This run uses the ASAP7 PDK with modified .lib files. The gates' delay, capacitance and power values were changed, so the results differ from those of the original ASAP7. The other PDK files (.lef, .gds, wire RC) are unchanged.

[src/rtl/riscv_zero_fetch.sv]
// Instruction fetch stage: owns the fetch PC, issues one-outstanding word reads
// to instruction memory and registers fetched instructions (or NOP bubbles) for decode.
module riscv_zero_fetch #(
  parameter logic [63:0] RESET_PC = 64'h0,
  parameter logic [31:0] NOP_INST = 32'h0000_0013
) (
  input  logic        clk,
  input  logic        reset,
  input  logic        stall,
  input  logic        redirect,
  input  logic [63:0] redirect_pc,
  output logic        imem_req,
  output logic [63:0] imem_addr,
  input  logic        imem_ack,
  input  logic [31:0] imem_rdata,
  output logic [31:0] inst_data,
  output logic [63:0] pc_out,
  output logic        inst_valid
);

  localparam int unsigned XLEN = 64;
  localparam int unsigned ILEN = 32;

  typedef enum logic [1:0] {IDLE, REQ, KILL, HOLD} state_e;

  state_e            state_q, state_d;
  logic              imem_req_q, imem_req_d;
  logic [XLEN-1:0]   imem_addr_q, imem_addr_d;
  logic [ILEN-1:0]   inst_data_q, inst_data_d;
  logic [XLEN-1:0]   pc_out_q, pc_out_d;
  logic              inst_valid_q, inst_valid_d;
  logic [ILEN-1:0]   buf_data_q, buf_data_d;
  logic [XLEN-1:0]   buf_pc_q, buf_pc_d;
  logic [XLEN-1:0]   target_q, target_d;

  logic              deliver;
  logic [ILEN-1:0]   dlv_data;
  logic [XLEN-1:0]   dlv_pc;
  logic [XLEN-1:0]   redir_pc;
  logic [XLEN-1:0]   next_addr;

  assign redir_pc  = redirect_pc & ~XLEN'(3);
  assign next_addr = imem_addr_q + XLEN'(4);

  // Next-state, fetch request and decode-facing output logic
  always_comb begin
    state_d      = state_q;
    imem_req_d   = imem_req_q;
    imem_addr_d  = imem_addr_q;
    inst_data_d  = inst_data_q;
    pc_out_d     = pc_out_q;
    inst_valid_d = inst_valid_q;
    buf_data_d   = buf_data_q;
    buf_pc_d     = buf_pc_q;
    target_d     = target_q;
    deliver      = 1'b0;
    dlv_data     = imem_rdata;
    dlv_pc       = imem_addr_q;

    unique case (state_q)
      IDLE: begin
        imem_req_d = 1'b1;
        state_d    = REQ;
      end
      REQ: begin
        if (imem_ack) begin
          if (redirect) begin
            imem_addr_d = redir_pc;
          end else if (!stall) begin
            deliver     = 1'b1;
            imem_addr_d = next_addr;
          end else begin
            buf_data_d  = imem_rdata;
            buf_pc_d    = imem_addr_q;
            imem_req_d  = 1'b0;
            imem_addr_d = next_addr;
            state_d     = HOLD;
          end
        end else if (redirect) begin
          target_d = redir_pc;
          state_d  = KILL;
        end
      end
      KILL: begin
        // The in-flight response is dropped; the latest redirect target wins.
        if (redirect) target_d = redir_pc;
        if (imem_ack) begin
          imem_addr_d = redirect ? redir_pc : target_q;
          state_d     = REQ;
        end
      end
      HOLD: begin
        if (redirect) begin
          imem_addr_d = redir_pc;
          imem_req_d  = 1'b1;
          state_d     = REQ;
        end else if (!stall) begin
          deliver    = 1'b1;
          dlv_data   = buf_data_q;
          dlv_pc     = buf_pc_q;
          imem_req_d = 1'b1;
          state_d    = REQ;
        end
      end
      default: begin
        state_d = IDLE;
      end
    endcase

    // Redirect flushes decode even under stall; stall otherwise freezes it.
    if (redirect) begin
      inst_data_d  = NOP_INST;
      inst_valid_d = 1'b0;
    end else if (!stall) begin
      if (deliver) begin
        inst_data_d  = dlv_data;
        pc_out_d     = dlv_pc;
        inst_valid_d = 1'b1;
      end else begin
        inst_data_d  = NOP_INST;
        inst_valid_d = 1'b0;
      end
    end
  end

  always_ff @(posedge clk or posedge reset) begin
    if (reset) begin
      state_q      <= IDLE;
      imem_req_q   <= 1'b0;
      imem_addr_q  <= RESET_PC;
      inst_data_q  <= NOP_INST;
      pc_out_q     <= '0;
      inst_valid_q <= 1'b0;
      buf_data_q   <= '0;
      buf_pc_q     <= '0;
      target_q     <= '0;
    end else begin
      state_q      <= state_d;
      imem_req_q   <= imem_req_d;
      imem_addr_q  <= imem_addr_d;
      inst_data_q  <= inst_data_d;
      pc_out_q     <= pc_out_d;
      inst_valid_q <= inst_valid_d;
      buf_data_q   <= buf_data_d;
      buf_pc_q     <= buf_pc_d;
      target_q     <= target_d;
    end
  end

  assign imem_req   = imem_req_q;
  assign imem_addr  = imem_addr_q;
  assign inst_data  = inst_data_q;
  assign pc_out     = pc_out_q;
  assign inst_valid = inst_valid_q;

endmodule

[config.mk]
export PLATFORM = asap7
export DESIGN_NAME = riscv_zero_fetch
export DESIGN_NICKNAME = d
export VERILOG_FILES = /design/src/rtl/riscv_zero_fetch.sv
export SDC_FILE = /design/constraint.sdc
export NUM_CORES = 1
export LEC_CHECK = 0
export ABC_AREA = 1
export BUFFER_PORTS_ARGS = -buffer_cell BUFx2_ASAP7_75t_R
export CORE_MARGIN = 0.5
export CORE_UTILIZATION = 60
export CORNER = TC
export CTS_BUF_LIST = BUFx16f_ASAP7_75t_R
export DETAILED_ROUTE_END_ITERATION = 12
export PLACE_DENSITY = 0.83
export SLEW_MARGIN = 20
export SYNTH_ARGS = -nofsm -noshare
export SYNTH_HDL_FRONTEND = slang
export SYNTH_SLANG_ARGS = --single-unit
export TC_NLDM_LIB_FILES = /design/modified/asap7sc7p5t_AO_RVT_TT_nldm_211120.lib /design/modified/asap7sc7p5t_INVBUF_RVT_TT_nldm_220122.lib /design/modified/asap7sc7p5t_OA_RVT_TT_nldm_211120.lib /design/modified/asap7sc7p5t_SIMPLE_RVT_TT_nldm_211120.lib /design/modified/asap7sc7p5t_SEQ_RVT_TT_nldm_220123.lib
[constraint.sdc]
# times in ps, capacitances in fF
create_clock -name clk -period 1400 [get_ports clk]
set_input_delay 140 -clock clk [delete_from_list [all_inputs] [get_ports clk]]
set_output_delay 140 -clock clk [all_outputs]
set_load 2 [all_outputs]
[asap7_excerpts/config.mk]
# From asap7/config.mk (excerpt)
# A value set with ?= is a default, which the design's own settings replace.
export DONT_USE_CELLS          = *x1p*_ASAP7* *xp*_ASAP7*
export DONT_USE_CELLS          += SDF* ICG*
export IO_PLACER_H             ?= M4
export IO_PLACER_V             ?= M5
export PLACE_DENSITY ?= 0.60
export MIN_ROUTING_LAYER       ?= M2
export MIN_CLK_ROUTING_LAYER   ?= M4
export MAX_ROUTING_LAYER       ?= M7
[asap7_excerpts/tech.lef]
# From asap7/lef/asap7_tech_1x_201209.lef (excerpt)
LAYER M1
  TYPE ROUTING ;
  DIRECTION VERTICAL ;
  PITCH 0.036 ;
  WIDTH 0.018 ;
END M1
LAYER M2
  TYPE ROUTING ;
  DIRECTION HORIZONTAL ;
  WIDTH 0.018 ;
  PITCH 0.045 0.036 ;
END M2
LAYER M3
  TYPE ROUTING ;
  DIRECTION VERTICAL ;
  PITCH 0.036 ;
  WIDTH 0.018 ;
END M3
LAYER M4
  TYPE ROUTING ;
  DIRECTION HORIZONTAL ;
  PITCH 0.048 ;
  WIDTH 0.024 ;
END M4
LAYER M5
  TYPE ROUTING ;
  DIRECTION VERTICAL ;
  PITCH 0.048 ;
  WIDTH 0.024 ;
END M5
LAYER M6
  TYPE ROUTING ;
  DIRECTION HORIZONTAL ;
  PITCH 0.064 ;
  WIDTH 0.032 ;
END M6
LAYER M7
  TYPE ROUTING ;
  DIRECTION VERTICAL ;
  PITCH 0.064 ;
  WIDTH 0.032 ;
  TYPE ROUTING ;
  DIRECTION VERTICAL ;
END M7
# From asap7/lef/asap7sc7p5t_28_R_1x_220121a.lef (excerpt)
SITE asap7sc7p5t
  CLASS CORE ;
  SIZE 0.054 BY 0.270 ;
END asap7sc7p5t
[asap7_excerpts/setRC.tcl]
# From asap7/setRC.tcl (excerpt)
# kohm/um and fF/um, for estimates until the routed wires are extracted.
set_layer_rc -layer M2 -resistance 4.62311E-02 -capacitance 1.84542E-01
set_layer_rc -layer M3 -resistance 3.63251E-02 -capacitance 1.53955E-01
set_layer_rc -layer M4 -resistance 2.03083E-02 -capacitance 1.89434E-01
set_layer_rc -layer M5 -resistance 1.93005E-02 -capacitance 1.71593E-01
set_layer_rc -layer M6 -resistance 1.18619E-02 -capacitance 1.76146E-01
set_layer_rc -layer M7 -resistance 1.25311E-02 -capacitance 1.47030E-01
set_wire_rc -signal -resistance 3.23151E-02 -capacitance 1.73323E-01
set_wire_rc -clock -resistance 5.13971E-02 -capacitance 1.44549E-01
[asap7_excerpts/modified/cells.lib]
/* modified .lib (not the original values) */
/* Excerpt of the modified library that the flow read. Cells: for some kinds of gate, the type with
   the most total area after synthesis (run 1). It also covers part of the worst setup path after
   synthesis (run 1). Delay tables are given for some arcs of that path, cut to the rows and columns
   near its slews and loads. Of an arc's conditions, only those that set its delay on the path are
   kept. Further tables are examples, with their first few index points only. All files have the
   units and conditions of the first. Everything else is left out. */
/* /design/modified/asap7sc7p5t_AO_RVT_TT_nldm_211120.lib (modified) */
library (asap7sc7p5t_AO_RVT_TT_nldm_211120) {
  delay_model : table_lookup;
  capacitive_load_unit (1,ff);
  leakage_power_unit : "1pW";
  time_unit : "1ps";
  voltage_unit : "1V";
  nom_voltage : 0.7;
  lu_table_template (delay_template_7x7_x1) {
    variable_1 : input_net_transition;
    variable_2 : total_output_net_capacitance;
  }
  power_lut_template (power_template_7x7_x1) {
    variable_1 : input_transition_time;
    variable_2 : total_output_net_capacitance;
  }
  cell (AO21x1_ASAP7_75t_R) {
    area : 0.08748;
    leakage_power () {
      value : 99.4931;
    }
    pin (Y) {
      direction : output;
      function : "(A1 * A2) + (B)";
      internal_power () {
        related_pin : "B";
        when : "(!A1 * !A2)";
        rise_power (power_template_7x7_x1) {
          index_1 ("5, 10");
          index_2 ("0.72, 1.44, 2.88");
          values ( \
            "0.121286, 0.126151, 0.130134", \
            "0.116294, 0.120884, 0.125014" \
          );
        }
      }
    }
    pin (A1) {
      direction : input;
      capacitance : 0.561585;
      rise_capacitance : 0.561585;
      fall_capacitance : 0.552954;
    }
    pin (A2) {
      direction : input;
      capacitance : 0.57572;
      rise_capacitance : 0.57572;
      fall_capacitance : 0.575306;
    }
    pin (B) {
      direction : input;
      capacitance : 0.576444;
      rise_capacitance : 0.570155;
      fall_capacitance : 0.576444;
    }
  }
  cell (AOI21x1_ASAP7_75t_R) {
    area : 0.11664;
    pin (Y) {
      direction : output;
      function : "(!A1 * !B) + (!A2 * !B)";
      timing () {
        related_pin : "A2";
        timing_sense : negative_unate;
        timing_type : combinational;
        cell_rise (delay_template_7x7_x1) {
          index_1 ("5, 10");
          index_2 ("0.36, 0.72");
          values ( \
            "6.78853, 7.89512", \
            "7.85785, 8.95102" \
          );
        }
      }
    }
    pin (A1) {
      direction : input;
      capacitance : 1.12365;
      rise_capacitance : 1.10982;
      fall_capacitance : 1.12365;
    }
    pin (A2) {
      direction : input;
      capacitance : 0.972922;
      rise_capacitance : 0.972922;
      fall_capacitance : 0.97209;
    }
    pin (B) {
      direction : input;
      capacitance : 1.14571;
      rise_capacitance : 1.14571;
      fall_capacitance : 1.14372;
    }
  }
}
/* /design/modified/asap7sc7p5t_INVBUF_RVT_TT_nldm_220122.lib (modified) */
library (asap7sc7p5t_INVBUF_RVT_TT_nldm_211120) {
  lu_table_template (delay_template_7x7_x1) {
    variable_1 : input_net_transition;
    variable_2 : total_output_net_capacitance;
  }
  cell (BUFx2_ASAP7_75t_R) {
    area : 0.0729;
    leakage_power () {
      value : 154.161;
    }
    pin (Y) {
      direction : output;
      function : "A";
      timing () {
        related_pin : "A";
        timing_sense : positive_unate;
        timing_type : combinational;
        cell_rise (delay_template_7x7_x1) {
          index_1 ("10, 20, 40, 80");
          index_2 ("2.88, 5.76, 11.52");
          values ( \
            "13.5562, 17.3123, 24.3319", \
            "15.5641, 19.2364, 26.2543", \
            "18.9344, 22.645, 29.6929", \
            "23.4777, 27.2152, 34.301" \
          );
        }
      }
    }
    pin (A) {
      direction : input;
      capacitance : 0.438109;
      rise_capacitance : 0.438109;
      fall_capacitance : 0.438069;
    }
  }
  cell (INVx1_ASAP7_75t_R) {
    area : 0.04374;
    leakage_power () {
      value : 68.0412;
    }
    pin (Y) {
      direction : output;
      function : "!A";
      timing () {
        related_pin : "A";
        timing_sense : negative_unate;
        timing_type : combinational;
        cell_rise (delay_template_7x7_x1) {
          index_1 ("10, 20, 40");
          index_2 ("2.88, 5.76");
          values ( \
            "16.4473, 27.3011", \
            "20.1064, 30.8346", \
            "26.8243, 37.9638" \
          );
        }
      }
    }
    pin (A) {
      direction : input;
      capacitance : 0.595131;
      rise_capacitance : 0.595131;
      fall_capacitance : 0.594861;
    }
  }
}
/* /design/modified/asap7sc7p5t_OA_RVT_TT_nldm_211120.lib (modified) */
library (asap7sc7p5t_OA_RVT_TT_nldm_211120) {
  lu_table_template (delay_template_7x7_x1) {
    variable_1 : input_net_transition;
    variable_2 : total_output_net_capacitance;
  }
  cell (OAI21x1_ASAP7_75t_R) {
    area : 0.11664;
    leakage_power () {
      value : 172.305;
    }
    pin (Y) {
      direction : output;
      function : "(!A1 * !A2) + (!B)";
      timing () {
        related_pin : "B";
        timing_sense : negative_unate;
        timing_type : combinational;
        when : "(!A1 * A2)";
        cell_fall (delay_template_7x7_x1) {
          index_1 ("20, 40, 80");
          index_2 ("0.72, 1.44");
          values ( \
            "7.69916, 9.30391", \
            "9.90667, 12.055", \
            "12.8051, 15.7109" \
          );
        }
      }
    }
    pin (A1) {
      direction : input;
      capacitance : 0.8343;
      rise_capacitance : 0.8343;
      fall_capacitance : 0.822788;
    }
    pin (A2) {
      direction : input;
      capacitance : 0.714373;
      rise_capacitance : 0.714373;
      fall_capacitance : 0.714317;
    }
    pin (B) {
      direction : input;
      capacitance : 0.938018;
      rise_capacitance : 0.936413;
      fall_capacitance : 0.938018;
    }
  }
}
/* /design/modified/asap7sc7p5t_SIMPLE_RVT_TT_nldm_211120.lib (modified) */
library (asap7sc7p5t_SIMPLE_RVT_TT_nldm_211120) {
  lu_table_template (delay_template_7x7_x1) {
    variable_1 : input_net_transition;
    variable_2 : total_output_net_capacitance;
  }
  power_lut_template (power_template_7x7_x1) {
    variable_1 : input_transition_time;
    variable_2 : total_output_net_capacitance;
  }
  cell (AND2x2_ASAP7_75t_R) {
    area : 0.08748;
    leakage_power () {
      value : 212.696;
    }
    pin (Y) {
      direction : output;
      function : "(A * B)";
      timing () {
        related_pin : "A";
        timing_sense : positive_unate;
        timing_type : combinational;
        cell_rise (delay_template_7x7_x1) {
          index_1 ("5, 10");
          index_2 ("1.44, 2.88");
          values ( \
            "19.033, 22.5426", \
            "20.2194, 23.7184" \
          );
        }
      }
    }
    pin (A) {
      direction : input;
      capacitance : 0.449493;
      rise_capacitance : 0.449493;
      fall_capacitance : 0.437196;
    }
    pin (B) {
      direction : input;
      capacitance : 0.489479;
      rise_capacitance : 0.489203;
      fall_capacitance : 0.489479;
    }
  }
  cell (NAND2x1_ASAP7_75t_R) {
    area : 0.08748;
    leakage_power () {
      value : 76.6378;
    }
    pin (Y) {
      direction : output;
      function : "(!A) + (!B)";
      timing () {
        related_pin : "A";
        timing_sense : negative_unate;
        timing_type : combinational;
        cell_rise (delay_template_7x7_x1) {
          index_1 ("5, 10");
          index_2 ("0.72, 1.44, 2.88");
          values ( \
            "9.96202, 12.8076, 18.3579", \
            "11.6088, 14.5478, 20.0796" \
          );
        }
      }
    }
    pin (A) {
      direction : input;
      capacitance : 0.732735;
      rise_capacitance : 0.732735;
      fall_capacitance : 0.705939;
    }
    pin (B) {
      direction : input;
      capacitance : 0.732845;
      rise_capacitance : 0.731744;
      fall_capacitance : 0.732845;
    }
  }
  cell (NOR2x1_ASAP7_75t_R) {
    area : 0.08748;
    leakage_power () {
      value : 76.3184;
    }
    pin (Y) {
      direction : output;
      function : "(!A * !B)";
      timing () {
        related_pin : "B";
        timing_sense : negative_unate;
        timing_type : combinational;
        cell_rise (delay_template_7x7_x1) {
          index_1 ("5, 10, 20");
          index_2 ("0.72, 1.44");
          values ( \
            "5.42515, 7.36751", \
            "6.41088, 8.4014", \
            "8.10341, 10.4446" \
          );
        }
      }
      internal_power () {
        related_pin : "B";
        rise_power (power_template_7x7_x1) {
          index_1 ("5, 10");
          index_2 ("0.72, 1.44");
          values ( \
            "0.319313, 0.325571", \
            "0.30919, 0.318819" \
          );
        }
      }
    }
    pin (A) {
      direction : input;
      capacitance : 0.851156;
      rise_capacitance : 0.819182;
      fall_capacitance : 0.851156;
    }
    pin (B) {
      direction : input;
      capacitance : 0.864603;
      rise_capacitance : 0.864603;
      fall_capacitance : 0.862503;
    }
  }
  cell (OR5x1_ASAP7_75t_R) {
    area : 0.11664;
    leakage_power () {
      value : 79.1268;
    }
    pin (Y) {
      direction : output;
      function : "(A) + (B) + (C) + (D) + (E)";
      timing () {
        related_pin : "A";
        timing_sense : positive_unate;
        timing_type : combinational;
        cell_rise (delay_template_7x7_x1) {
          index_1 ("5, 10, 20");
          index_2 ("0.72, 1.44, 2.88");
          values ( \
            "14.3909, 17.2069, 22.3785", \
            "15.8974, 18.6911, 23.8475", \
            "18.7768, 21.5496, 26.6871" \
          );
        }
      }
    }
    pin (A) {
      direction : input;
      capacitance : 0.382329;
      rise_capacitance : 0.382329;
      fall_capacitance : 0.38132;
    }
    pin (B) {
      direction : input;
      capacitance : 0.347554;
      rise_capacitance : 0.339035;
      fall_capacitance : 0.347554;
    }
    pin (C) {
      direction : input;
      capacitance : 0.346324;
      rise_capacitance : 0.337562;
      fall_capacitance : 0.346324;
    }
    pin (D) {
      direction : input;
      capacitance : 0.346791;
      rise_capacitance : 0.33821;
      fall_capacitance : 0.346791;
    }
    pin (E) {
      direction : input;
      capacitance : 0.374399;
      rise_capacitance : 0.365197;
      fall_capacitance : 0.374399;
    }
  }
  cell (TIEHIx1_ASAP7_75t_R) {
    area : 0.04374;
    leakage_power () {
      value : 0.73654;
    }
    pin (H) {
      direction : output;
      function : "1";
    }
  }
  cell (XOR2x2_ASAP7_75t_R) {
    area : 0.16038;
    leakage_power () {
      value : 179.471;
    }
    pin (Y) {
      direction : output;
      function : "(A * !B) + (!A * B)";
      timing () {
        related_pin : "A";
        timing_sense : positive_unate;
        timing_type : combinational;
        when : "!B";
        cell_rise (delay_template_7x7_x1) {
          index_1 ("5, 10");
          index_2 ("1.44, 2.88, 5.76");
          values ( \
            "23.2933, 27.2437, 34.0141", \
            "24.5131, 28.4608, 35.2311" \
          );
        }
      }
    }
    pin (A) {
      direction : input;
      capacitance : 0.681419;
      rise_capacitance : 0.620969;
      fall_capacitance : 0.681419;
    }
    pin (B) {
      direction : input;
      capacitance : 0.719303;
      rise_capacitance : 0.719303;
      fall_capacitance : 0.713609;
    }
  }
}
/* /design/modified/asap7sc7p5t_SEQ_RVT_TT_nldm_220123.lib (modified) */
library (asap7sc7p5t_SEQ_RVT_TT_nldm_220123) {
  lu_table_template (delay_template_7x7) {
    variable_1 : input_net_transition;
    variable_2 : total_output_net_capacitance;
  }
  power_lut_template (passive_power_template_7x1) {
    variable_1 : input_transition_time;
  }
  cell (DFFASRHQNx1_ASAP7_75t_R) {
    area : 0.37908;
    leakage_power () {
      value : 239.501;
    }
    pin (QN) {
      direction : output;
      function : "IQN";
      timing () {
        related_pin : "CLK";
        timing_sense : non_unate;
        timing_type : rising_edge;
        cell_rise (delay_template_7x7) {
          index_1 ("5, 10");
          index_2 ("0.72, 1.44");
          values ( \
            "45.6445, 50.2606", \
            "47.1795, 51.7941" \
          );
        }
      }
    }
    pin (CLK) {
      direction : input;
      capacitance : 0.481415;
      rise_capacitance : 0.481415;
      fall_capacitance : 0.47954;
      internal_power () {
        when : "(!D * !RESETN * !SETN * !QN)";
        rise_power (passive_power_template_7x1) {
          index_1 ("5, 10");
          values ( \
            "0.339108, 0.335417" \
          );
        }
      }
    }
    pin (D) {
      direction : input;
      capacitance : 0.584146;
      rise_capacitance : 0.584146;
      fall_capacitance : 0.581105;
    }
    pin (RESETN) {
      direction : input;
      capacitance : 0.769382;
      rise_capacitance : 0.769382;
      fall_capacitance : 0.766817;
    }
    pin (SETN) {
      direction : input;
      capacitance : 1.12263;
      rise_capacitance : 1.12033;
      fall_capacitance : 1.12263;
    }
    ff (IQN,IQNN) {
      clear : "!SETN";
      clocked_on : "CLK";
      next_state : "!D";
      preset : "!RESETN";
    }
  }
}
Results with the modified .lib:
# Cells and area after synthesis (run 1), for the excerpt's cell types
[synth_cell_usage] lib_cell="DFFASRHQNx1" count=324 area_um2=122.822
[synth_cell_usage] lib_cell="NOR2x1" count=430 area_um2=37.616
[synth_cell_usage] lib_cell="AO21x1" count=340 area_um2=29.743
[synth_cell_usage] lib_cell="OAI21x1" count=133 area_um2=15.513
[synth_cell_usage] lib_cell="NAND2x1" count=168 area_um2=14.697
[synth_cell_usage] lib_cell="INVx1" count=303 area_um2=13.253
[synth_cell_usage] lib_cell="BUFx2" count=146 area_um2=10.643
[synth_cell_usage] lib_cell="AOI21x1" count=55 area_um2=6.415
[synth_cell_usage] lib_cell="AND2x2" count=73 area_um2=6.386
[synth_cell_usage] lib_cell="OR5x1" count=2 area_um2=0.233
[synth_cell_usage] lib_cell="XOR2x2" count=1 area_um2=0.160
[synth_cell_usage] lib_cell="TIEHIx1" count=1 area_um2=0.044
[synth_cell_usage] lib_cell="types not in the excerpt (20)" count=257 area_um2=32.601
[synth_cell_usage] lib_cell="all cells" count=2233 area_um2=290.127

# Cell delays on the worst setup path before layout (run 1)
# Ideal clock, no wire load.
[synth_path_start] path_kind="input to register" port_arrival_ps=140.0
[synth_arcs] lib_cell="BUFx2" pins="A->Y" edge_in_out="fall->fall" in_slew_ps=0.0 fanout=10 load_cap_fF=5.63 cell_delay_ps=15.1 out_arrival_ps=155.1
[synth_arcs] lib_cell="INVx1" pins="A->Y" edge_in_out="fall->rise" in_slew_ps=14.2 fanout=9 load_cap_fF=4.16 cell_delay_ps=22.8 out_arrival_ps=177.9
[synth_arcs] lib_cell="BUFx2" pins="A->Y" edge_in_out="rise->rise" in_slew_ps=37.1 fanout=10 load_cap_fF=5.62 cell_delay_ps=22.0 out_arrival_ps=199.9
[synth_arcs] lib_cell="BUFx2" pins="A->Y" edge_in_out="rise->rise" in_slew_ps=17.5 fanout=10 load_cap_fF=5.28 cell_delay_ps=18.1 out_arrival_ps=218.0
[synth_arcs] lib_cell="BUFx2" pins="A->Y" edge_in_out="rise->rise" in_slew_ps=16.4 fanout=10 load_cap_fF=9.36 cell_delay_ps=22.9 out_arrival_ps=241.0
[synth_arcs] lib_cell="OAI21x1" pins="B->Y" edge_in_out="rise->fall" in_slew_ps=27.1 fanout=1 load_cap_fF=0.86 cell_delay_ps=8.8 out_arrival_ps=249.8
[synth_arcs] lib_cell="NOR2x1" pins="B->Y" edge_in_out="fall->rise" in_slew_ps=9.5 fanout=1 load_cap_fF=0.71 cell_delay_ps=6.3 out_arrival_ps=256.1
[synth_arcs] lib_cell="OAI21x1" pins="A2->Y" edge_in_out="rise->fall" in_slew_ps=8.0 fanout=1 load_cap_fF=0.97 cell_delay_ps=5.8 out_arrival_ps=261.9
[synth_arcs] lib_cell="AOI21x1" pins="A2->Y" edge_in_out="fall->rise" in_slew_ps=9.9 fanout=1 load_cap_fF=0.58 cell_delay_ps=8.5 out_arrival_ps=270.5
[synth_capture] arrival_ps=270.5 t_required_ps=1383.1 path_slack_ps=1112.6

Results with the modified .lib:
==> results of run 1 <==
cell families (layout without fill, tap and decap cells):
logic type      Yosys count  after routing  share of synthesized area [%]
xor+xnor                  1              1                         0.0553
simple gates            720            720                           22.6
buf+inv                 464            622                           8.78
compound gates          723            723                           26.2
flops                   324            324                           42.3
other cells               1            324                         0.0151
cell usage after synthesis (all sizes together):
cell and instances:
AND2 74, AND3 8, AO21 342, AO22 60, AO221 3, AO32 29
AOI21 55, AOI22 22, BUF 156, DFFASRHQN 324, INV 308, NAND2 176
NAND3 1, NOR2 431, NOR3 27, OA21 9, OA211 67, OA22 3
OAI21 133, OR2 1, OR5 2, TIEHI 1, XOR2 1
power by group:
part | leakage (nW) | switching (mW) | internal, mW
Sequential | 45.9 | 0.102 | 0.567
Combinational | 140 | 0.427 | 0.423
Clock | 17.3 | 0.102 | 0.218
Total | 203 | 0.631 | 1.21
registers in the layout (all words and copies together), names as in the netlist:
name and cells:
buf_data_q 32, inst_valid 1, inst_data 32, buf_pc_q 64, imem_addr 64, state_q 2, pc_out 64, target_q 64
imem_req 1
per-layer routing:
layer	part of all wire [%]	GRT usage, %	vias up
M7	0	0	-
M6	0	0	0
M5	3.2	3.11	0
M4	16	3.27	210
M3	49	30.5	1841
M2	32	38.2	11900
M1	-	-	7837
per-stage QoR:
| stage | area (um2) | hold slack, ps | utilization [%] |
|---|---|---|---|
| after floorplan | 304 | 44.5 | - |
| after global placement | 318 | 46.6 | 66.3 |
| after detailed placement | 318 | 47.4 | 66.3 |
| after CTS | 328 | 47.2 | 68.3 |
| after global routing | 328 | 48.6 | 68.4 |
| final | 328 | 46.7 | 68.4 |
worst max path at each step:
stage,end,from,slack (ps)
after global routing,imem_addr[34]$_DFFE_PP0P_,redirect,932
after global placement,imem_addr[2]$_DFFE_PP0P_,redirect,910
after CTS,imem_addr[37]$_DFFE_PP0P_,state_q[1]$_DFFE_PP0P_,949
final,imem_addr[37]$_DFFE_PP0P_,state_q[1]$_DFFE_PP0P_,923
after floorplan,inst_data[0]$_DFFE_PP1P_,reset,73
after detailed placement,imem_addr[2]$_DFFE_PP0P_,redirect,910
cell type report:
class	count	area (um2)	share of cell area (%)
clock buffer	28	8.98	2.74
clock inverter	10	0.758	0.231
inverter	308	13.7	4.18
multi-input combinational	1444	142	43.2
sequential	324	123	37.5
tap	162	4.72	1.44
tie	324	14.2	4.32
timing repair buffer	276	20.9	6.39
==> reports/summary.txt, run 1 <==
Clock buffer count from CTS: 22
Count of routing violations after the opening detailed-route iteration: 629
Number of inserted diodes: 0
M3 Routed Length: 3280 um
Terminating pin of the worst hold path: target_q[1]$_DFFE_PP0P_
Number of unique standard cell types used by synthesis: 32
WL per Instance: 2.35 um
Clock net sink count: 324
Delay of the slowest cell on the worst path: 62 ps
Syn Inst Count: 2,233
Detailed placer's ending HPWL: 4750 um
Crit start category: register
Layout-stage area growth over the synthesis result: 13.0%
Die width: 23.0 um
Routability Congestion: 0.612
Core Rows: 81
Overall track demand over capacity in global routing: 15.2%
Flip-flop and latch count after synthesis: 324
Startpoint of the most critical register-to-register path: state_q[1]$_DFFE_PP0P_
Post-CTS sizing: 0
Run status: finished, final reports clean
Sequential cell area fraction in the yosys report: 42.3%
Clock root buffer master: BUFx16f_ASAP7_75t_R
First-pass GRT wire length: 10,400 um
Initial Utilization: 60.5%
Critical path data arrival time: 496 ps
Reg-to-reg setup timing slack: 923 ps
Most common cell after layout, fill and taps aside: NOR2x1_ASAP7_75t_R
Leftover overflow at the end of global routing: 0
Cell class contributing the biggest share of worst-path delay: buffers and inverters
Leak Pwr: 203 nW
Total setup violations reported at the end of the flow: 0
Share of Yosys cell area claimed by the top area cell type: 42.3%
Post-CTS setup-driven buffer insertion count: 0
Hold bufs inserted after CTS: 0
Yosys warning count: 1
Largest area contributor in the synthesized netlist: DFFASRHQNx1_ASAP7_75t_R
Core ar.: 479 um2
RSZ-0062 raised after global routing: no
Synthesized area divided by synthesized cell count: 0.130 um2
Type of the worst setup path: register to register
Number of buffers on the longest clock path: 3
TritonCTS clock tree: built
Worst reg2reg path depth: 9
Via density per instance: 7.59
Final Hold Vio Count: 0
Detailed-route wire length: 6750 um
Relative max-transition margin: 21.5%
Initial DRT Pass Iterations: 4
M2 Wirelength: 2190 um
Source-to-sink clock delay at the later pin of the worst-skew pair: 44 ps
Fraction of final layout cells sized beyond drive strength 1: 17.9%
Cell total after placement: 2,837
Final Instance Count excl. Fillers: 2,876
Setup slack at placement: 910 ps
Maximum number of pins on one net before global-route repair: 193
Number of buffers added on ports: 260
Slowest cell on the critical path: DFFASRHQNx1_ASAP7_75t_R
Commonest non-fill, non-tap cells in the layout: NOR2x1_ASAP7_75t_R, AO21x1_ASAP7_75t_R, DFFASRHQNx1_ASAP7_75t_R, TIEHIx1_ASAP7_75t_R, INVx1_ASAP7_75t_R
DRC viols: 0
Overall Power: 1.84 mW
Crit-path max FO: 62
Critical-path cell list: BUFx3, NAND2x2, AO21x2, INVx3, AO21x2, AND2x4, BUFx3, NOR2x1, AOI22x1
Vias: 21,800
Pwr/cell area: 5610 mW/mm2
Number of global-route vias before repair: 19,400
WP depth: 9
Data required, critical path: 1419 ps
Summed negative setup slack over all endpoints: 0 ps
HP Start: target_q[1]$_DFFE_PP0P_
Clk pin slew, worst setup/hold paths: 9 ps
Number of maximum-capacitance violations: 0
IR Drop Worst-Case VDD: 3410 uV
Depth of the CTS H-tree: 1
Filler cell count in the final layout: 2,555
Die Span Y: 23.0 um
DRT antenna net count: 0
Final Skew: 5.09 ps
Fin worst setup slack: 923 ps
Final worst path period share: 34.1%
M4 wire len: 1070 um
Cell area after synthesis: 290 um2
Layout Nets: 2,801
Area of the die: 528 um2
Endpoint class of the critical path: register
Worst Hold Depth: 1
Slew at the pin closest to its max-slew limit: 251 ps
Bufs and invs on worst path: 3
Achievable clock frequency: 2090 MHz
Minimum clock period: 477 ps
Number of top-level pins: 263
Total count of max-transition violations in the final report: 0
FF-to-FF End: imem_addr[37]$_DFFE_PP0P_
Min-delay worst type: register to register
Cell types with the largest area share after synthesis: DFFASRHQNx1_ASAP7_75t_R, NOR2x1_ASAP7_75t_R, AO21x1_ASAP7_75t_R
Note: power is estimated with default switching activity, not from simulation.
==> run 2, diff against run 1 <==
==> constraint.sdc (replaced) <==
# times in ps, capacitances in fF
create_clock -name clk -period 500 [get_ports clk]
set_input_delay 50 -clock clk [delete_from_list [all_inputs] [get_ports clk]]
set_output_delay 50 -clock clk [all_outputs]
set_load 2 [all_outputs]
Results with the modified .lib:
==> run 2 against run 1 <==
Final area about the same; first-iteration DRC count down 14%; sequential share of layout area about the same; die area unchanged; via count up 0.16%; sequential cell count unchanged; final cell count up 0.35%; register-to-register slack worse by 770 ps; clock-buffer cell count down 3; critical path type unchanged; largest power group unchanged.
==> reports/summary.txt, run 2 (synthesis gave the netlist of run 1 again) <==
Commonest non-fill, non-tap cells in the layout: NOR2x1_ASAP7_75t_R, AO21x1_ASAP7_75t_R, DFFASRHQNx1_ASAP7_75t_R, TIEHIx1_ASAP7_75t_R, INVx1_ASAP7_75t_R (unchanged)
Detailed placer's ending HPWL: 4940 um (was 4750 um)
Post-CTS sizing: 0 (unchanged)
Area of the die: 528 um2 (unchanged)
Post-CTS setup-driven buffer insertion count: 0 (unchanged)
Utilization after layout: 68.4% (about the same)
Initial DRT Pass Iterations: 4 (unchanged)
Hold bufs inserted after CTS: 0 (unchanged)
Switching power as a share of total power: 34.8% (was 34.3%)
Core ar.: 479 um2 (unchanged)
DRT antenna net count: 0 (unchanged)
DRC viols: 0 (unchanged)
Delay of the slowest cell on the worst path: 70 ps (was 62 ps)
Final Hold Vio Count: 0 (unchanged)
Die Span Y: 23.0 um (unchanged)
Fin worst setup slack: 154 ps (was 923 ps)
Pwr/cell area: 15,500 mW/mm2 (was 5610 mW/mm2)
Type of the worst setup path: register to register (unchanged)
Data required, critical path: 523 ps (was 1419 ps)
Number of buffers on the longest clock path: 3 (unchanged)
Min-delay worst type: input port to async pin (was register to register)
Final worst path period share: 69.3% (was 34.1%)
Detailed-route wire length: 6780 um (was 6750 um)
Crit-path max FO: 37 (was 62)
IR Drop Worst-Case VDD: 10,400 uV (was 3410 uV)
TritonCTS clock tree: built (unchanged)
Run status: finished, final reports clean (unchanged)
Summed negative setup slack over all endpoints: 0 ps (unchanged)
Achievable clock frequency: 2890 MHz (was 2090 MHz)
Most common cell after layout, fill and taps aside: NOR2x1_ASAP7_75t_R (unchanged)
Sequential cell area in the final layout: 123 um2 (unchanged)
Critical path data arrival time: 369 ps (was 496 ps)
Area of the multi-input gates: 142 um2 (unchanged)
Source-to-sink clock delay at the later pin of the worst-skew pair: 44 ps (about the same)
Bufs and invs on worst path: 3 (unchanged)
Relative max-transition margin: 24.2% (was 21.5%)
Initial Utilization: 60.5% (unchanged)
Total count of max-transition violations in the final report: 0 (unchanged)
Routability Congestion: 0.624 (was 0.612)
Clk pin slew, worst setup/hold paths: 13 ps (was 9 ps)
Depth of the CTS H-tree: 1 (unchanged)
Vias: 21,900 (was 21,800)
Overall track demand over capacity in global routing: 15.2% (about the same)
Slowest cell on the critical path: DFFASRHQNx1_ASAP7_75t_R (unchanged)
Maximum number of pins on one net before global-route repair: 192 (was 193)
Clock buffer count from CTS: 22 (unchanged)
Minimum clock period: 346 ps (was 477 ps)
Number of buffers added on ports: 260 (unchanged)
Critical-path cell list: INVx5, NAND2x2, AO21x2, INVx3, AO21x2, AND2x4, BUFx3, NOR2x1, AOI22x1 (was BUFx3, NAND2x2, AO21x2, INVx3, AO21x2, AND2x4, BUFx3, NOR2x1, AOI22x1)
Cell class contributing the biggest share of worst-path delay: buffers and inverters (unchanged)
Number of inserted diodes: 0 (unchanged)
Die width: 23.0 um (unchanged)
Count of routing violations after the opening detailed-route iteration: 538 (was 629)
Number of top-level pins: 263 (unchanged)
Final Skew: 5.02 ps (was 5.09 ps)
Combinational Power Share: 46.8% (was 46.2%)
Crit start category: register (unchanged)
Filler cell count in the final layout: 2,536 (was 2,555)
Number of global-route vias before repair: 19,600 (was 19,400)
Clock net sink count: 324 (unchanged)
Via density per instance: 7.58 (was 7.59)
Total setup violations reported at the end of the flow: 0 (unchanged)
Leak Pwr: 203 nW (about the same)
Endpoint class of the critical path: register (unchanged)
Setup slack at placement: 153 ps (was 910 ps)
WL per Instance: 2.35 um (about the same)
RSZ-0062 raised after global routing: no (unchanged)
Power dissipated by switching net loads: 1.77 mW (was 0.631 mW)
Internal portion of total power: 3.32 mW (was 1.21 mW)
Clock root buffer master: BUFx16f_ASAP7_75t_R (unchanged)
Layout-stage area growth over the synthesis result: 13.1% (was 13.0%)
Number of maximum-capacitance violations: 0 (unchanged)
Slew at the pin closest to its max-slew limit: 242 ps (was 251 ps)
Flop pwr share: 36.7% (was 36.4%)
Worst path most repeated cell: AO21x2_ASAP7_75t_R
Fraction of final layout cells sized beyond drive strength 1: 18.2% (was 17.9%)
Layout Nets: 2,809 (was 2,801)
Leftover overflow at the end of global routing: 0 (unchanged)
Clock Power Share: 16.4% (was 17.4%)
Core Rows: 81 (unchanged)
First-pass GRT wire length: 10,500 um (was 10,400 um)
-- run 2: area by class of cell --
class                      instances  area share [%]
multi-input combinational       1444            43.2
sequential                       324            37.4
timing repair buffer             284            6.56
tie                              324            4.32
inverter                         308            4.20
clock buffer                      25            2.44
tap                              162            1.44
clock inverter                    15           0.387
-- run 2: metal layers --
metal  wire [um]  track usage [%]
M6             0                0
M2          2230             37.8
M5           223             3.19
M3          3310             30.9
M4          1010             3.10
M7             0                0
-- run 2: final timing paths --
kind | cells after the start | to | startpoint | slack [ps]
setup / recovery | 9 | imem_addr[17]$_DFFE_PP0P_ | state_q[1]$_DFFE_PP0P_ | 154
hold / removal | 2 | buf_data_q[21]$_DFFE_PP0P_ | reset | 14
setup reg to reg | 9 | imem_addr[17]$_DFFE_PP0P_ | state_q[1]$_DFFE_PP0P_ | 154
hold reg to reg | 1 | target_q[1]$_DFFE_PP0P_ | target_q[1]$_DFFE_PP0P_ | 47
max in group asynchronous | 3 | inst_data[0]$_DFFE_PP1P_ | reset | 333
min in group clk | 2 | buf_data_q[21]$_DFFE_PP0P_ | imem_rdata[21] | 17
-- run 2: power groups by stage --
stage	sequential [mW]	clock [mW]	combinational [mW]
after floorplan	1.82	0	2.02
after global placement	1.87	0	2.32
after detailed placement	1.88	0	2.36
after CTS	1.87	0.843	2.37
after global routing	1.89	0.862	2.49
final	1.87	0.839	2.39
-- run 2: per-stage QoR --
step	hold WS (ps)	cells	power (mW)	area [um2]
2_1_floorplan	44.5	2556	3.84	304
3_3_place_gp	46.6	2846	4.20	319
5_1_grt	15.6	2886	5.24	328
3_5_place_dp	47.2	2846	4.24	319
4_1_cts	17.8	2886	5.08	328
6_report	14.1	2886	5.10	328
==> run 3, diff against run 2 <==
--- a/config.mk
+++ b/config.mk
@@ -8,11 +8,11 @@
 export ABC_AREA = 1
 export BUFFER_PORTS_ARGS = -buffer_cell BUFx2_ASAP7_75t_R
 export CORE_MARGIN = 0.5
-export CORE_UTILIZATION = 60
+export CORE_UTILIZATION = 54
 export CORNER = TC
 export CTS_BUF_LIST = BUFx16f_ASAP7_75t_R
 export DETAILED_ROUTE_END_ITERATION = 12
-export PLACE_DENSITY = 0.83
+export PLACE_DENSITY = 0.79
 export SLEW_MARGIN = 20
 export SYNTH_ARGS = -nofsm -noshare
 export SYNTH_HDL_FRONTEND = slang
==> constraint.sdc (replaced) <==
# times in ps, capacitances in fF
create_clock -name clk -period 310 [get_ports clk]
set_input_delay 31 -clock clk [delete_from_list [all_inputs] [get_ports clk]]
set_output_delay 31 -clock clk [all_outputs]
set_load 2 [all_outputs]
Results with the modified .lib:
==> run 3 against run 2 <==
The run now ends with negative hold slack unresolved; final cell count is 1.8% higher; via count is 0.30% lower; register-to-register slack worse by 110 ps; hold slack got worse by 18 ps; clock-buffer cell count rose by 2; final area up 1.4%; clock power rose by 67%; fmax increased by 29%; sequential share of layout area fell by 0.53 points; routed wire length shrank 0.19%; critical path type unchanged; critical endpoint is now imem_addr[18]$_DFFE_PP0P_; largest power group unchanged.
==> reports/summary.txt, run 3 (synthesis gave the netlist of run 1 again) <==
Number of inserted diodes: 0 (unchanged)
Initial Utilization: 54.7% (was 60.5%)
Detailed placer's ending HPWL: 5090 um (was 4940 um)
DRC viols: 0 (unchanged)
Initial DRT Pass Iterations: 4 (unchanged)
Achievable clock frequency: 3730 MHz (was 2890 MHz)
Critical path data arrival time: 293 ps (was 369 ps)
Reg-to-reg setup timing slack: 42 ps (was 154 ps)
Maximum number of pins on one net before global-route repair: 95 (was 192)
Final Hold Vio Count: 2 (was 0)
Data required, critical path: 335 ps (was 523 ps)
IR Drop Worst-Case VDD: 9510 uV (was 10,400 uV)
Crit start category: register (unchanged)
Count of routing violations after the opening detailed-route iteration: 485 (was 538)
First-pass GRT wire length: 10,400 um (was 10,500 um)
Overall track demand over capacity in global routing: 13.7% (was 15.2%)
Core ar.: 530 um2 (was 479 um2)
Detailed-route wire length: 6760 um (was 6780 um)
Crit-path max FO: 25 (was 37)
Clock buffer count from CTS: 22 (unchanged)
Layout-stage area growth over the synthesis result: 14.7% (was 13.1%)
Relative max-transition margin: 43.7% (was 24.2%)
Setup slack at placement: 43.5 ps (was 153 ps)
Startpoint of the most critical register-to-register path: state_q[1]$_DFFE_PP0P_ (unchanged)
Min-delay worst type: input port to async pin (unchanged)
Slew at the pin closest to its max-slew limit: 180 ps (was 242 ps)
Number of top-level pins: 263 (unchanged)
Leak Pwr: 210 nW (was 203 nW)
Die Span Y: 24.2 um (was 23.0 um)
Commonest non-fill, non-tap cells in the layout: NOR2x1_ASAP7_75t_R, AO21x1_ASAP7_75t_R, DFFASRHQNx1_ASAP7_75t_R, TIEHIx1_ASAP7_75t_R, INVx1_ASAP7_75t_R (unchanged)
Clock root buffer master: BUFx16f_ASAP7_75t_R (unchanged)
Number of buffers added on ports: 260 (unchanged)
Area of the die: 585 um2 (was 528 um2)
Endpoint class of the critical path: register (unchanged)
Placed Instance Area: 322 um2 (was 319 um2)
Cell area after layout: 333 um2 (was 328 um2)
DRT antenna net count: 0 (unchanged)
Post-CTS setup-driven buffer insertion count: 0 (unchanged)
Critical-path cell list: INVx5, NAND2x2, AO21x2, INVx3, AO21x2, AND2x4, BUFx6f, NOR2x1, AOI22x1 (was INVx5, NAND2x2, AO21x2, INVx3, AO21x2, AND2x4, BUFx3, NOR2x1, AOI22x1)
Number of maximum-capacitance violations: 0 (unchanged)
Final worst path period share: 86.5% (was 69.3%)
Clock net sink count: 324 (unchanged)
Type of the worst setup path: register to register (unchanged)
WL per Instance: 2.30 um (was 2.35 um)
Worst path most repeated cell: AO21x2_ASAP7_75t_R (unchanged)
Bufs and invs on worst path: 3 (unchanged)
Source-to-sink clock delay at the later pin of the worst-skew pair: 47 ps (was 44 ps)
Worst reg2reg path depth: 9 (unchanged)
Layout Nets: 2,854 (was 2,809)
Most common cell after layout, fill and taps aside: NOR2x1_ASAP7_75t_R (unchanged)
Fin worst setup slack: 41.9 ps (was 154 ps)
Worst hold slack: -3.67 ps (was 14.1 ps)
Violations in the final reports: negative hold slack
Cell class contributing the biggest share of worst-path delay: flip-flops (was buffers and inverters)
Final Skew: 7.22 ps (was 5.02 ps)
Run status: complete, but fails checks (was finished, final reports clean)
RSZ-0062 raised after global routing: no (unchanged)
Via density per instance: 7.42 (was 7.58)
Pwr/cell area: 25,000 mW/mm2 (was 15,500 mW/mm2)
Leftover overflow at the end of global routing: 0 (unchanged)
Number of global-route vias before repair: 19,100 (was 19,600)
FF-to-FF End: imem_addr[18]$_DFFE_PP0P_ (was imem_addr[17]$_DFFE_PP0P_)
Fraction of final layout cells sized beyond drive strength 1: 19.6% (was 18.2%)
Depth of the CTS H-tree: 1 (unchanged)
Clk pin slew, worst setup/hold paths: 9 ps (was 13 ps)
Minimum clock period: 268 ps (was 346 ps)
Number of buffers on the longest clock path: 3 (unchanged)
Summed negative setup slack over all endpoints: 0 ps (unchanged)
Die width: 24.2 um (was 23.0 um)
TritonCTS clock tree: built (unchanged)
Vias: 21,800 (was 21,900)
Total setup violations reported at the end of the flow: 0 (unchanged)
Delay of the slowest cell on the worst path: 76 ps (was 70 ps)
Core Rows: 85 (was 81)
Total count of max-transition violations in the final report: 0 (unchanged)
Routability Congestion: 0.609 (was 0.624)
Slowest cell on the critical path: DFFASRHQNx1_ASAP7_75t_R (unchanged)
-- run 3: timing repair --
action                                  CTS  global route
endpoints found under the setup margin    0             0
hold buffers                             14             4
gates resized for setup                   0             0
endpoints found under the hold margin    14             4
-- run 3: worst max path at each step --
stage / slack [ps] / cells past startpoint / end / start
2_1_floorplan: 37 / 1 / inst_data[0]$_DFFE_PP1P_ / reset
3_3_place_gp: 46 / 9 / imem_addr[17]$_DFFE_PP0P_ / state_q[1]$_DFFE_PP0P_
3_5_place_dp: 44 / 9 / imem_addr[17]$_DFFE_PP0P_ / state_q[1]$_DFFE_PP0P_
4_1_cts: 44 / 9 / imem_addr[3]$_DFFE_PP0P_ / state_q[1]$_DFFE_PP0P_
5_1_grt: 34 / 9 / imem_addr[17]$_DFFE_PP0P_ / state_q[1]$_DFFE_PP0P_
6_report: 42 / 9 / imem_addr[18]$_DFFE_PP0P_ / state_q[1]$_DFFE_PP0P_
-- run 3: report_power, final --
part / internal [mW] / leakage (nW) / switching [mW]
clock: 0.946 / 16.6 / 0.457
combinational: 1.95 / 148 / 1.94
sequential: 2.56 / 45.9 / 0.459
total: 5.46 / 210 / 2.85
-- run 3: layout make-up --
| cell class | count | area (um2) |
|---|---|---|
| repair buffers | 329 | 25.8 |
| clock buffers | 27 | 8.66 |
| multi-input cells | 1444 | 142 |
| clock inverters | 13 | 0.816 |
| well taps | 170 | 4.96 |
| fillers | 2715 | 198 |
| tie cells | 324 | 14.2 |
| flip-flops and latches | 324 | 123 |
| inverters | 308 | 13.8 |
-- run 3: worst reg2reg max path: cells and delay by family (launching register included) --
family / cells / stage delay, ps
DFF: 1 / 76
AOI/OAI and AO/OA: 3 / 50
and+or+nand+nor: 3 / 73
buffers and inverters: 3 / 54
-- run 3: through the flow --
stage	utilization, %	power, mW	std cells
detailed placement	60.7	6.89	2881
finish	62.7	8.31	2939
CTS	62.7	8.30	2935
global route	62.7	8.56	2939
global placement	60.7	6.82	2881
floorplan	-	6.19	2556
-- run 3: per-layer routing --
metal / vias up / GRT usage (%) / wire length (um)
M7: - / 0 / 0
M6: 0 / 0 / 0
M5: 0 / 2.45 / 189
M4: 181 / 2.61 / 1000
M3: 1711 / 27.6 / 3260
M2: 12000 / 34.8 / 2310
M1: 7945 / - / -
